--- config.mk ---
export PLATFORM = asap7
export DESIGN_NAME = moving_avg_filter_mc
export DESIGN_NICKNAME = d
export VERILOG_FILES = /design/src/rtl/moving_avg_filter_mc.sv
export SDC_FILE = /design/constraint.sdc
export NUM_CORES = 1
export LEC_CHECK = 0
export BUFFER_PORTS_ARGS = -buffer_cell BUFx4_ASAP7_75t_R
export CORE_ASPECT_RATIO = 0.75
export CORE_MARGIN = 2
export CORE_UTILIZATION = 55
export CORNER = BC
export CTS_BUF_LIST = BUFx4_ASAP7_75t_R
export CTS_CLUSTER_SIZE = 20
export DETAILED_ROUTE_END_ITERATION = 6
export GPL_TIMING_DRIVEN = 0
export PLACE_DENSITY = 0.75
export SKIP_LAST_GASP = 1
export SLEW_MARGIN = 15
export SYNTH_ARGS = -nofsm -noshare
export SYNTH_HDL_FRONTEND = slang
export SYNTH_SLANG_ARGS = --single-unit
--- constraint.sdc ---
# times in ps, capacitances in fF
create_clock -name clk -period 920 [get_ports clk]
set_clock_uncertainty 5 [all_clocks]
set_input_delay 184 -clock clk [delete_from_list [all_inputs] [get_ports clk]]
set_output_delay 184 -clock clk [all_outputs]
set_load 5 [all_outputs]
--- src/rtl/moving_avg_filter_mc.sv ---
// ---------------------------------------------------------------------------
// moving_avg_filter_mc
// Boxcar moving-average filter with a run-time selectable power-of-two window
// (2**k samples, k = 0..SIZE_MAX). It smooths phase-error samples for the
// MMCM servo loop. Samples go into a circular buffer. A running sum adds each
// new sample and subtracts the one that leaves the window. The sum is wide
// enough that it never wraps.
//
// Parameters:
//   WIDTH     signed sample width
//   SIZE_MAX  log2 of the largest window; buffer depth is 2**SIZE_MAX
//   ROUND     0: truncate toward -inf; 1: round half up
//
// Ports:
//   clk         clock, all logic on the rising edge
//   reset_in    synchronous, active-high reset
//   CE          sample enable; data_in is accepted while high
//   win_sel     requested k; values above SIZE_MAX clamp to SIZE_MAX
//   data_in     input sample (signed)
//   data_out    window average (signed); holds between strobes
//   data_valid  one-cycle strobe: data_out updated and the window is full
//   filled      level: at least 2**k samples accepted since the last restart
//   k_active    window exponent currently in use
// ---------------------------------------------------------------------------
module moving_avg_filter_mc #(
   parameter  int WIDTH    = 16,
   parameter  int SIZE_MAX = 5,
   parameter  bit ROUND    = 1'b0,
   localparam int KW       = $clog2(SIZE_MAX + 1)
) (
   input  logic                    clk,
   input  logic                    reset_in,
   input  logic                    CE,
   input  logic [KW-1:0]           win_sel,
   input  logic signed [WIDTH-1:0] data_in,
   output logic signed [WIDTH-1:0] data_out,
   output logic                    data_valid,
   output logic                    filled,
   output logic [KW-1:0]           k_active
);

   localparam int DEPTH = 2 ** SIZE_MAX;
   localparam int ACC_W = WIDTH + SIZE_MAX;

   logic signed [WIDTH-1:0] r_mem [DEPTH];
   logic [SIZE_MAX-1:0]     r_wr_ptr;
   logic [SIZE_MAX:0]       r_fill_cnt;
   logic signed [ACC_W-1:0] r_accum;
   logic                    r_upd;        // an accept happened on the previous edge
   logic [KW-1:0]           r_k_active;
   logic signed [WIDTH-1:0] r_data_out;
   logic                    r_data_valid;
   logic                    r_filled;

   logic [KW-1:0]           w_k_req;
   logic                    w_restart;
   logic                    w_accept;
   logic [SIZE_MAX:0]       w_win;
   logic                    w_full;
   logic [SIZE_MAX-1:0]     w_rd_addr;
   logic signed [WIDTH-1:0] w_old_raw;
   logic signed [ACC_W-1:0] w_old_x;
   logic signed [ACC_W-1:0] w_din_x;
   logic [ACC_W:0]          w_rnd;
   logic signed [ACC_W:0]   w_sum;
   logic signed [WIDTH-1:0] w_avg;

   assign w_k_req   = (win_sel > KW'(SIZE_MAX)) ? KW'(SIZE_MAX) : win_sel;
   assign w_restart = (w_k_req != r_k_active);
   assign w_accept  = CE && !w_restart;

   assign w_win  = (SIZE_MAX + 1)'(1) << r_k_active;
   assign w_full = (r_fill_cnt == w_win);

   // For the largest window the low bits of w_win are zero, so the read
   // address equals the write address. The asynchronous read then returns
   // the oldest entry, before it is overwritten.
   assign w_rd_addr = r_wr_ptr - w_win[SIZE_MAX-1:0];
   assign w_old_raw = r_mem[w_rd_addr];

   // While filling, nothing has left the window yet. Stale RAM contents must
   // not be subtracted.
   assign w_old_x = w_full ? {{SIZE_MAX{w_old_raw[WIDTH-1]}}, w_old_raw} : '0;
   assign w_din_x = {{SIZE_MAX{data_in[WIDTH-1]}}, data_in};

   // Half an LSB of the shifted result is w_win/2. It is zero for k=0, so a
   // window of one sample passes through without rounding.
   assign w_rnd = ROUND ? (ACC_W + 1)'(w_win >> 1) : '0;
   assign w_sum = {r_accum[ACC_W-1], r_accum} + w_rnd;
   // The mean of WIDTH-bit values always fits in WIDTH bits, so the
   // truncation is exact.
   assign w_avg = WIDTH'(w_sum >>> r_k_active);

   // NOTE: sequential state uses non-blocking assignments, so every register
   // samples the values from before the edge. The output stage depends on this
   // because it reads r_accum and r_fill_cnt as left by the previous accept.
   always_ff @(posedge clk) begin
      if (reset_in) begin
         r_wr_ptr     <= '0;
         r_fill_cnt   <= '0;
         r_accum      <= '0;
         r_upd        <= 1'b0;
         r_k_active   <= w_k_req;
         r_data_out   <= '0;
         r_data_valid <= 1'b0;
         r_filled     <= 1'b0;
      end else if (w_restart) begin
         // New window size: discard the running sum and any in-flight result.
         // wr_ptr keeps moving, and data_out holds its last value.
         r_k_active   <= w_k_req;
         r_fill_cnt   <= '0;
         r_accum      <= '0;
         r_upd        <= 1'b0;
         r_data_valid <= 1'b0;
         r_filled     <= 1'b0;
      end else begin
         r_upd <= CE;
         if (CE) begin
            r_wr_ptr <= r_wr_ptr + SIZE_MAX'(1);
            r_accum  <= r_accum + w_din_x - w_old_x;
            if (!w_full) begin
               r_fill_cnt <= r_fill_cnt + (SIZE_MAX + 1)'(1);
            end
         end
         // Output stage, one cycle behind the accept that it reports.
         if (r_upd) begin
            r_data_out   <= w_avg;
            r_data_valid <= w_full;
            r_filled     <= w_full;
         end else begin
            r_data_valid <= 1'b0;
         end
      end
   end

   // NOTE: the sample buffer has no reset. Each entry is read only after the
   // current fill has written it, so clearing the RAM would add reset fan-out
   // and would stop the tools from mapping it to distributed RAM.
   always_ff @(posedge clk) begin
      if (!reset_in && w_accept) begin
         r_mem[r_wr_ptr] <= data_in;
      end
   end

   assign data_out   = r_data_out;
   assign data_valid = r_data_valid;
   assign filled     = r_filled;
   assign k_active   = r_k_active;

endmodule

# Yosys cells after proc, flatten, opt, wreduce, memory -nomap -nowiden
# Memory sizes are Yosys's and may differ from the RTL's.
# Index checks and enable logic that the tools add are counted.
classes:
  muxes: 6
  n_lt_le_gt_ge: 1
  bitwise: 3
  shift: 2
  addsub: 5
  reduce_logical: 10
  eq_ne: 2
op_table:
  columns: ["cell", "count"]
  rows:
  - ["21-bit by 16-bit adder with 21-bit output", 1]
  - ["21-bit two-way mux", 1]
  - ["21-bit by 3-bit >>> shifter with 16-bit output", 1]
  - ["21-bit subtractor", 1]
  - ["3-bit two-way mux", 3]
  - ["6-bit by 1-bit adder with 6-bit output (second input constant)", 1]
  - ["6-bit equality test", 1]
  - ["2-bit AND reduction", 3]
  - ["1-bit by 3-bit left shift with 6-bit output (first input constant)", 1]
  - ["5-bit by 1-bit adder with 5-bit output (second input constant)", 1]
  - ["5-bit subtractor", 1]
  - ["3-bit > comparator (second input constant)", 1]
  - ["3-bit != test", 1]
  - ["1-bit NOT", 3]
  - ["3-bit OR reduction", 1]
  - ["1-bit logical AND", 2]
  - ["1-bit logical NOT", 2]
  - ["1-bit two-way mux", 2]
  - ["2-bit nonzero test", 1]
  - ["2-bit OR reduction", 1]
word_totals:
  input_bits: 22
  mem_bits_rw: 512
  mem_count: 1
  out_inout_bits: 21
  wordCells: 38
  ff_bits: 54
mem_list:
  columns: ["name", "words", "width", "rd", "rd_clocked_by_memory_dff", "wr", "line_no", "text"]
  rows:
  - ["r_mem", 32, 16, 1, 0, 1, "45", "logic signed [WIDTH-1:0] r_mem [DEPTH];"]

# Logic depth before layout (Yosys ltp)
# Gate-level depths: netlist of run 1.
depth:
  word_depth: 8
  depth_mapped: 27
  ltp_nobuf: 24

# Least setup slack after synthesis of run 1
# No wires, ideal clock.
synth_path:
  path_kind: "register to register"
  from: "reg r_k_active[0] (netlist: k_active[0])"
  to: "reg r_accum[19]"
  n_path_buf: 6
  setup_ps: 15.1
  arrival_ps: 667.1
  t_required_ps: 899.9
  synth_period_minus_slack_ps: 687.1
  stages_incl_launch_ff: 28
  path_slack_ps: 232.9
  path_cell_list: "DFFHQNx1 BUFx3 BUFx2 BUFx2 OR3x1 FAx1 INVx1 BUFx2 BUFx2 BUFx2 OA211x2 OR3x1 OA211x2 OR3x1 FAx1 INVx1 FAx1 INVx1 FAx1 MAJx2 MAJx2 OR3x1 AND3x1 OA222x2 OA222x2 OR2x2 XNOR2x2 OA21x2"
synth_between:
  elab_chain_len: 5
  elab_cells_between_ends: 8
  cone_classes: "add/sub (2); eq/ne (2); shift (1); mux (1); reduce/logical (1); memory (1)"
synth_rtl:
  columns: ["item", "line_no", "text"]
  rows:
  - ["start: declaration", "50", "logic [KW-1:0] r_k_active;"]
  - ["start signal: assignment", "103", "r_k_active <= w_k_req;"]
  - ["start signal: assignment", "110", "r_k_active <= w_k_req;"]
  - ["1-bit by 3-bit left shift with 6-bit output", "72", "assign w_win = (SIZE_MAX + 1)'(1) << r_k_active;"]
  - ["5-bit subtractor", "78", "assign w_rd_addr = r_wr_ptr - w_win[SIZE_MAX-1:0];"]
  - ["memory read 32 x 16 bit", null, null]
  - ["21-bit two-way mux", "83", "assign w_old_x = w_full ? {{SIZE_MAX{w_old_raw[WIDTH-1]}}, w_old_raw} : '0;"]
  - ["21-bit subtractor", "120", "r_accum <= r_accum + w_din_x - w_old_x;"]
  - ["end signal: assignment", "120", null]
  - ["end: declaration", "48", "logic signed [ACC_W-1:0] r_accum;"]
# Several ways; a longest one is shown, not always the timed one.
# A chain may end at the register's enable or synchronous reset.

# Worst setup path after layout of run 1
# Ends and elaborated chain as after synthesis.

==> results.cfg, run 1 <==
[run_status]
status = finished clean

[floorplan]
start_util = 0.558
core-area_um2 = 742
die-area_um2 = 991
core.rowCount = 87
boundaryPins = 43
die-height_um = 27.8
chipWidth_um = 35.7

[finish]
nets = 3483
fillCellCount = 3786
area_delta_synth_final_pct = 6.31
layout-drive-gt1-share = 0.362
n_antenna_cell = 0

[global_route]
grt_overflow = 0
grt_use_total = 0.134
grt_pass1_wl_mm = 16.3
grt_start_max_net_pins = 13
grt_pass1_vias = 27500

[cts]
htree_levels = 3
cts_tree = built
holdBufCountCts = 0
clk_latency_ps = 86
cts-root-buf = BUFx4
post-cts-setup-buffers = 0
postCtsResizedCells = 0
cts-buffers-inserted = 92
clock-sinks = 566
path_clk_slew_ps = 14
clk_path_buf_depth = 3

[routing]
drtIter0Drc = 790
antenna_left = 0
via_per_inst = 8.46
detail_route.wl_per_cell_um = 3.05
vias = 31500
drt-total-wl_mm = 11.4
drc = 0
first_pass_iters = 4

[critical_path]
arrival_ps = 880
end_kind = flip-flop
crit_fanout = 10
crit_buf_inv = 9
r2r-end = r_accum[19]$_SDFFE_PP0P_
cpLargestDelayFamily = buffers and inverters
r2r_cells = 27
critPathMostFrequentCell = BUFx2
cp.required_ps = 990
rrSetupSlack_ps = 110
timing.rr.start = k_active[0]$_DFFE_PP_
start_kind = flip-flop
critical-path-slowest-cell = FAx1
slowest_delay_ps = 91
critPathKind = reg -> reg

[hold_path]
holdPathEnd = data_out[0]$_SDFFE_PP0P_
hold_start = data_out[0]$_SDFFE_PP0P_
whs_path_depth = 1
hold_path_class = reg -> reg

[place]
routabilityCongestion = 0.659
hpwlAfterDp_mm = 8.63
place.port_buffers = 40

[timing]
timing.final.hold_violations = 0
timing.setup.tns_ps = 0
worst_pin_slew_ps = 124
relSlewSlack = 0.613
clock.fmax_mhz = 1230
finalSetupViolations = 0
post-route-period-util = 0.881
rsz0062_at_grt = false
min_period_ps = 810
hold_ws_ps = 32.6
maxSlewViolCount = 0

[synthesis]
ys_warn_count = 1
synthesis.nets = 3349
synth.distinct_cells = 41
syn-cell-area_um2 = 414
postSynth.asyncResetShare = 0
yosys-top-cells-area = DFFHQNx1 (40%), AO21x1 (12%), NOR2x1 (9.3%)
synth.avg_cell_area_um2 = 0.125
yosysSeqAreaShare = 0.398
synth_top_area_frac = 0.398
ys.flop_type = DFFHQNx1
synth_top_area_cell = DFFHQNx1
ys_ff_latch = 566
syn-instance-count = 3305

[power_and_ir_drop]
pwr_density_cell_nw_per_um2 = 5000
peakVddDrop_mv = 1.85
finalPower_uw = 2200
power.switching_uw = 624
intPower_uw = 1580
pwr-share-clk = 0.328
combPwrFrac = 0.229
cellLeakagePower_uw = 0.308
switching_share = 0.283
p_seq_frac = 0.444

[flow_run]
drv_cap = 0
[power by group through the flow]
| stage | logic (uW) | clock network [uW] | registers (uW) |
|---|---|---|---|
| global placement | 491 | 0 | 1010 |
| floorplan | 416 | 0 | 1010 |
| detailed placement | 496 | 0 | 1010 |
| finish | 504 | 721 | 976 |
| CTS | 497 | 719 | 976 |
| global route | 517 | 753 | 977 |
[cell type report]
| cell class | instances | area, um2 | area share |
|---|---|---|---|
| buffer | 285 | 21.1 | 0.0479 |
| clock inverter | 20 | 1.22 | 0.00278 |
| timing repair buffer | 40 | 4.08 | 0.00927 |
| inverter | 120 | 5.26 | 0.0119 |
| sequential | 566 | 165 | 0.375 |
| tap | 218 | 6.36 | 0.0144 |
| multi-input combinational | 2334 | 223 | 0.506 |
| clock buffer | 142 | 14.5 | 0.0329 |
[cell families (layout without fill, tap and decap cells)]
group | Yosys count | in the layout | synth area share
AOI/OAI and AO/OA | 976 | 976 | 0.232
DFF | 566 | 566 | 0.398
adders and majority gates | 42 | 42 | 0.0172
xor gates and xnor gates | 54 | 54 | 0.0209
and+or+nand+nor | 1262 | 1262 | 0.268
buffers and inverters | 405 | 607 | 0.0636
[stage by stage]
step	util	worst slack [ps]	area [um2]	instances
after floorplan	-	233	414	3305
final	0.594	110	440	3725
after global routing	0.594	94.8	440	3725
after detailed placement	0.572	125	425	3563
after CTS	0.594	126	440	3725
after global placement	0.572	128	425	3563
[sequential cells by signal, summed over array words and instances, names as in the netlist]
register and cells:
r_upd 1, r_wr_ptr 5, data_valid 1, r_accum 21, r_mem 512, k_active 3
r_fill_cnt 6, filled 1, data_out 16
[placed cells by master (no fill, tap or decap), drive strengths merged, types with 9 or more instances in the layout]
master / n
AND2: 336
XOR2: 24
MAJ: 20
NOR2: 440
NAND2: 198
INV: 140
OR3: 184
OAI21: 38
AO21: 581
FA: 22
AND4: 11
AOI211: 9
AND3: 44
OA21: 133
DFFHQN: 566
OA211: 194
XNOR2: 30
BUF: 467
OR2: 35
[synthesized netlist by cell type, drive strengths merged, types with 2 or more instances]
library cell,count
AND4,11
BUF,285
OA211,194
OA21,133
AO21,581
OR4,7
INV,120
FA,22
XOR2,24
AND5,3
OAI21,38
OR3,184
DFFHQN,566
AOI21,8
OA22,3
OR2,35
XNOR2,30
OR5,3
OA222,2
AO22,2
AND2,336
MAJ,20
AND3,44
NOR2,440
NAND2,198
AOI211,9
[how the worst max path moves through the flow]
stage	from	end	slack, ps	cells past startpoint
floorplan	k_active[0]$_DFFE_PP_	r_accum[19]$_SDFFE_PP0P_	233	27
global placement	k_active[0]$_DFFE_PP_	r_accum[19]$_SDFFE_PP0P_	128	27
detailed placement	k_active[0]$_DFFE_PP_	r_accum[19]$_SDFFE_PP0P_	125	27
CTS	k_active[0]$_DFFE_PP_	r_accum[19]$_SDFFE_PP0P_	126	27
global route	k_active[0]$_DFFE_PP_	r_accum[19]$_SDFFE_PP0P_	95	27
finish	k_active[0]$_DFFE_PP_	r_accum[19]$_SDFFE_PP0P_	110	27
[routing by layer]
metal / part of all wire / vias to the layer above / routed length [um] / track usage
M7: 0.00088 / - / 10 / 0.00102
M6: 0.0036 / 4 / 41 / 0.00209
M5: 0.031 / 20 / 353 / 0.0288
M4: 0.16 / 356 / 1830 / 0.0583
M3: 0.45 / 2707 / 5130 / 0.256
M2: 0.35 / 17100 / 3990 / 0.310
M1: - / 11300 / - / -
No activity file was read; power rests on OpenSTA's default activity.
==> inputs of run 2 (changes only) <==
- PLACE_DENSITY: 0.75 -> 0.78
- clock period: 920 -> 681 ps (I/O delays scaled with it)
==> run 2 against run 1 <==
Compared with the run above: setup slack worse by 98 ps; count of clock-buffer cells in the layout down 5; maximum frequency up 21%; largest power group unchanged.
==> results.cfg, run 2 (synthesis gave the netlist of run 1 again) <==
[routing]
drt-total-wl_mm = 11.5
wl_m2_mm = 3.89
via_per_inst = 8.49
drtIter0Drc = 920
detail_route.wl_per_cell_um = 3.09
vias = 31600
route.m4.wl_mm = 2.17
drc = 0
dr_wl_m3_mm = 5.07
first_pass_iters = 4
antenna_left = 0

[power_and_ir_drop]
pwr-share-clk = 0.321
intPower_uw = 2120
pwr_density_cell_nw_per_um2 = 6720
peakVddDrop_mv = 3.29
finalPower_uw = 2970
switching_share = 0.284
combPwrFrac = 0.234
p_seq_frac = 0.445
cellLeakagePower_uw = 0.309
power.switching_uw = 843

[cts]
htree_levels = 3
clk_path_buf_depth = 3
clk_latency_ps = 86
clock-sinks = 566
cts-buffers-inserted = 92
holdBufCountCts = 0
cts_tree = built
path_clk_slew_ps = 14
cts-root-buf = BUFx4

[finish]
layout-drive-gt1-share = 0.363
largest_reg_flops = 512
stdcell_count = 3726
mostFrequentLayoutCell = AO21x1
n_antenna_cell = 0
nets = 3491
area_delta_synth_final_pct = 6.48
most-common-layout-cells = AO21x1 (581), DFFHQNx1 (566), NOR2x1 (439)
largest-register = r_mem

[place]
placedCellCount = 3563
place.port_buffers = 40
hpwlAfterDp_mm = 8.65
routabilityCongestion = 0.669
place_ws_ps = -96.8

[critical_path]
critPathKind = reg -> reg
end_kind = flip-flop
crit_fanout = 10
arrival_ps = 737
slowest_delay_ps = 39
cp.required_ps = 749
start_kind = flip-flop
critical-path-slowest-cell = FAx1

[run_status]
status = finished clean

[timing]
finalSetupViolations = 0
timing.setup.tns_ps = 0
min_period_ps = 669
relSlewSlack = 0.681
hold_ws_ps = 31.5
maxSlewViolCount = 0
rsz0062_at_grt = false
post-route-period-util = 0.983
timing.final.hold_violations = 0
worst_pin_slew_ps = 102
clock.fmax_mhz = 1490
fin_ws_ps = 11.8

[floorplan]
start_util = 0.558
die-area_um2 = 991
die-height_um = 27.8
boundaryPins = 43
chipWidth_um = 35.7
core-area_um2 = 742
core.rowCount = 87

[global_route]
grt_use_total = 0.135
grt_pass1_vias = 27300
grt_pass1_wl_mm = 16.5
grt_start_max_net_pins = 20
grt_overflow = 0

[flow_run]
drv_cap = 0

[hold_path]
hold_path_class = reg -> reg
[run 2: cell count changes in the layout (fill, tap and decap cells not counted), sizes merged]
cell	previous run	this run
BUF	467	470
INV	140	138
[run 2: worst max-delay path: cells and delay by family, from the launching register on]
kind | cells | cell delay (ps)
AO/OA/AOI/OAI | 5 | 118
AND/OR/NAND/NOR | 6 | 124
adder cells (fa/ha/maj) | 6 | 162
XOR/XNOR | 1 | 20
flip-flops | 1 | 35
buffers and inverters | 10 | 180
[run 2: path summary, 6_finish.rpt]
kind	startpoint	to	slack [ps]	cells after the start
setup / recovery	k_active[1]$_DFFE_PP_	r_accum[19]$_SDFFE_PP0P_	12	28
hold / removal	data_out[0]$_SDFFE_PP0P_	data_out[0]$_SDFFE_PP0P_	31	1
setup reg to reg	k_active[1]$_DFFE_PP_	r_accum[19]$_SDFFE_PP0P_	12	28
hold reg to reg	data_out[0]$_SDFFE_PP0P_	data_out[0]$_SDFFE_PP0P_	31	1
[run 2: metrics by stage]
stage           util  instance area (um2)
2_1_floorplan      -                  414
3_3_place_gp   0.572                  425
3_5_place_dp   0.572                  425
4_1_cts        0.594                  441
5_1_grt        0.595                  441
6_report       0.595                  441
[run 2: area by class of cell]
| type | instances | area (um2) |
|---|---|---|
| timing repair buffer | 52 | 5.19 |
| multi-input combinational | 2334 | 223 |
| inverter | 120 | 5.28 |
| clock inverter | 18 | 1.14 |
| tap | 218 | 6.36 |
| buffer | 281 | 21.3 |
| sequential | 566 | 165 |
| fill | 3848 | 301 |
| clock buffer | 137 | 14.0 |
[run 2: power by group through the flow]
stage	Clock [uW]	Combinational (uW)	Sequential [uW]
global placement	0	666	1360
CTS	945	678	1320
global route	992	711	1320
finish	952	695	1320
floorplan	0	562	1360
detailed placement	0	671	1360
[run 2: metal layers]
layer  up-vias  share of wire  track usage
M4         359           0.19       0.0625
M1       11300              -            -
M3        2959           0.44        0.253
M5          28          0.029       0.0273
M7           -              0            0
M6           0         0.0030      0.00172
M2       17000           0.34        0.321
[run 2: timing repair]
item / CTS / global route
gates resized for setup: 14 / 10
endpoints found under the hold margin: 0 / 0
pin swaps: 2 / 6
setup buffers: 5 / 7
setup endpoints to repair: 15 / 3
==> inputs of run 3 (changes only) <==
- CORE_UTILIZATION: 55 -> 57
- CTS_BUF_LIST: BUFx4_ASAP7_75t_R -> unset
- PLACE_DENSITY: 0.78 -> 0.8
==> run 3 against run 2 <==
Compared with the run above: combinational power barely moved; hold slack better by 0.58 ps; total power is 2.3% lower; sequential share of layout area up 0.39 points; non-clock buffer count decreased by 2; die area decreased by 3.1%; clock power down 7.4%; critical path type unchanged.
==> results.cfg, run 3 (synthesis gave the netlist of run 1 again) <==
[run_status]
status = finished clean

[global_route]
grt_use_total = 0.137
grt_overflow = 0
grt_start_max_net_pins = 21
grt_pass1_vias = 27100
grt_pass1_wl_mm = 16.2

[finish]
stdcell_count = 3601
nets = 3431
fillCellCount = 3538
layout-drive-gt1-share = 0.340
n_antenna_cell = 0
most-common-layout-cells = AO21x1 (581), DFFHQNx1 (566), NOR2x1 (439)
largest_reg_flops = 512
mostFrequentLayoutCell = AO21x1
area_delta_synth_final_pct = 5.38
largest-register = r_mem
postLayoutCellArea_um2 = 437

[cts]
clk_latency_ps = 74
path_clk_slew_ps = 24
cts_tree = built
clk_path_buf_depth = 3
cts-buffers-inserted = 34
clock-sinks = 566
holdBufCountCts = 0
cts-root-buf = BUFx8
htree_levels = 2

[routing]
via_per_inst = 8.62
first_pass_iters = 5
wl_m2_mm = 3.73
vias = 31000
drtIter0Drc = 963
antenna_left = 0
dr_wl_m3_mm = 5.12
drt-total-wl_mm = 11.3
route.m4.wl_mm = 2.15
drc = 0
detail_route.wl_per_cell_um = 3.13

[place]
routabilityCongestion = 0.689
placedCellCount = 3558
place.port_buffers = 40
hpwlAfterDp_mm = 8.53
place_ws_ps = -99.3
post_dp_cell_area_um2 = 425

[critical_path]
timing.rr.start = k_active[2]$_DFFE_PP_
crit_fanout = 10
start_kind = flip-flop
cp.required_ps = 739
end_kind = flip-flop
r2r_cells = 23
arrival_ps = 726
critPathKind = reg -> reg
startpoint = k_active[2]$_DFFE_PP_

[floorplan]
die-area_um2 = 961
boundaryPins = 43
die-height_um = 27.3
start_util = 0.581
core.rowCount = 85
core-area_um2 = 713
chipWidth_um = 35.1

[timing]
post-route-period-util = 0.981
rsz0062_at_grt = false
clock.fmax_mhz = 1500
worst_pin_slew_ps = 99.2
relSlewSlack = 0.690
timing.setup.tns_ps = 0
fin_ws_ps = 12.9
finalSetupViolations = 0
timing.final.hold_violations = 0
min_period_ps = 668
maxSlewViolCount = 0

[hold_path]
hold_path_class = reg -> reg
whs_path_depth = 1
hold_start = data_out[0]$_SDFFE_PP0P_

[power_and_ir_drop]
finalPower_uw = 2900
peakVddDrop_mv = 2.63
cellLeakagePower_uw = 0.308
pwr_density_cell_nw_per_um2 = 6630

[flow_run]
drv_cap = 0
[run 3: changes by cell type in the layout (fill, tap and decap cells not counted), sizes merged]
| cell | change |
|---|---|
| BUF | -104 |
| INV | -17 |
| CKINVDC | +1 |
[run 3: what timing repair did]
action	in CTS	in global routing
resized for setup	15	5
pin swaps	6	4
endpoints found under the setup margin	14	1
setup buffers	8	1
[run 3: layout make-up]
type                            instances  area [um2]  area share
Multi-Input combinational cell       2334         223       0.511
Sequential cell                       566         165       0.378
Buffer                                282        21.3      0.0487
Clock buffer                           35        10.5      0.0240
Tap cell                              213        6.21      0.0142
Inverter                              120        5.28      0.0121
Timing Repair Buffer                   49        4.87      0.0112
Clock inverter                          2       0.525     0.00120
[run 3: critical path: stages (launching register included)]
cell      delay, ps
DFFHQNx1         48
INVx2            17
BUFx3            24
OR3x1            30
FAx1             40
BUFx3            20
BUFx3            23
BUFx4f           23
BUFx2            28
OA211x2          35
OR3x1            24
OAI21x1          10
OA211x2          25
OR3x1            19
FAx1             73
XNOR2x2          34
OR4x1            27
OA221x2          26
AND3x1           15
OA222x2          25
OA222x2          24
OR2x2            17
XNOR2x2          20
OA21x2           14
[run 3: where the power goes]
part,switching [uW],total (uW),internal [uW]
logic,354,693,339
registers,21.1,1320,1300
clock network,442,882,440
total,818,2900,2080
[run 3: through the flow]
step	util	hold slack, ps
3_3_place_gp	0.596	31.1
4_1_cts	0.613	32.0
3_5_place_dp	0.596	31.8
6_report	0.613	32.1
5_1_grt	0.613	32.9
2_1_floorplan	-	30.1
[run 3: per-layer routing]
layer	vias to the layer above	track usage	part of all wire
M1	11100	-	-
M2	16700	0.323	0.33
M3	2945	0.265	0.45
M4	274	0.0569	0.19
M5	22	0.0199	0.022
M6	0	0.000956	0.0026
M7	-	0	0
[run 3: path summary, 6_finish.rpt]
| kind | to | slack [ps] |
|---|---|---|
| max | r_accum[19]$_SDFFE_PP0P_ | 13 |
| max reg2reg | r_accum[19]$_SDFFE_PP0P_ | 13 |
| min reg2reg | data_out[0]$_SDFFE_PP0P_ | 32 |
| min | data_out[0]$_SDFFE_PP0P_ | 32 |
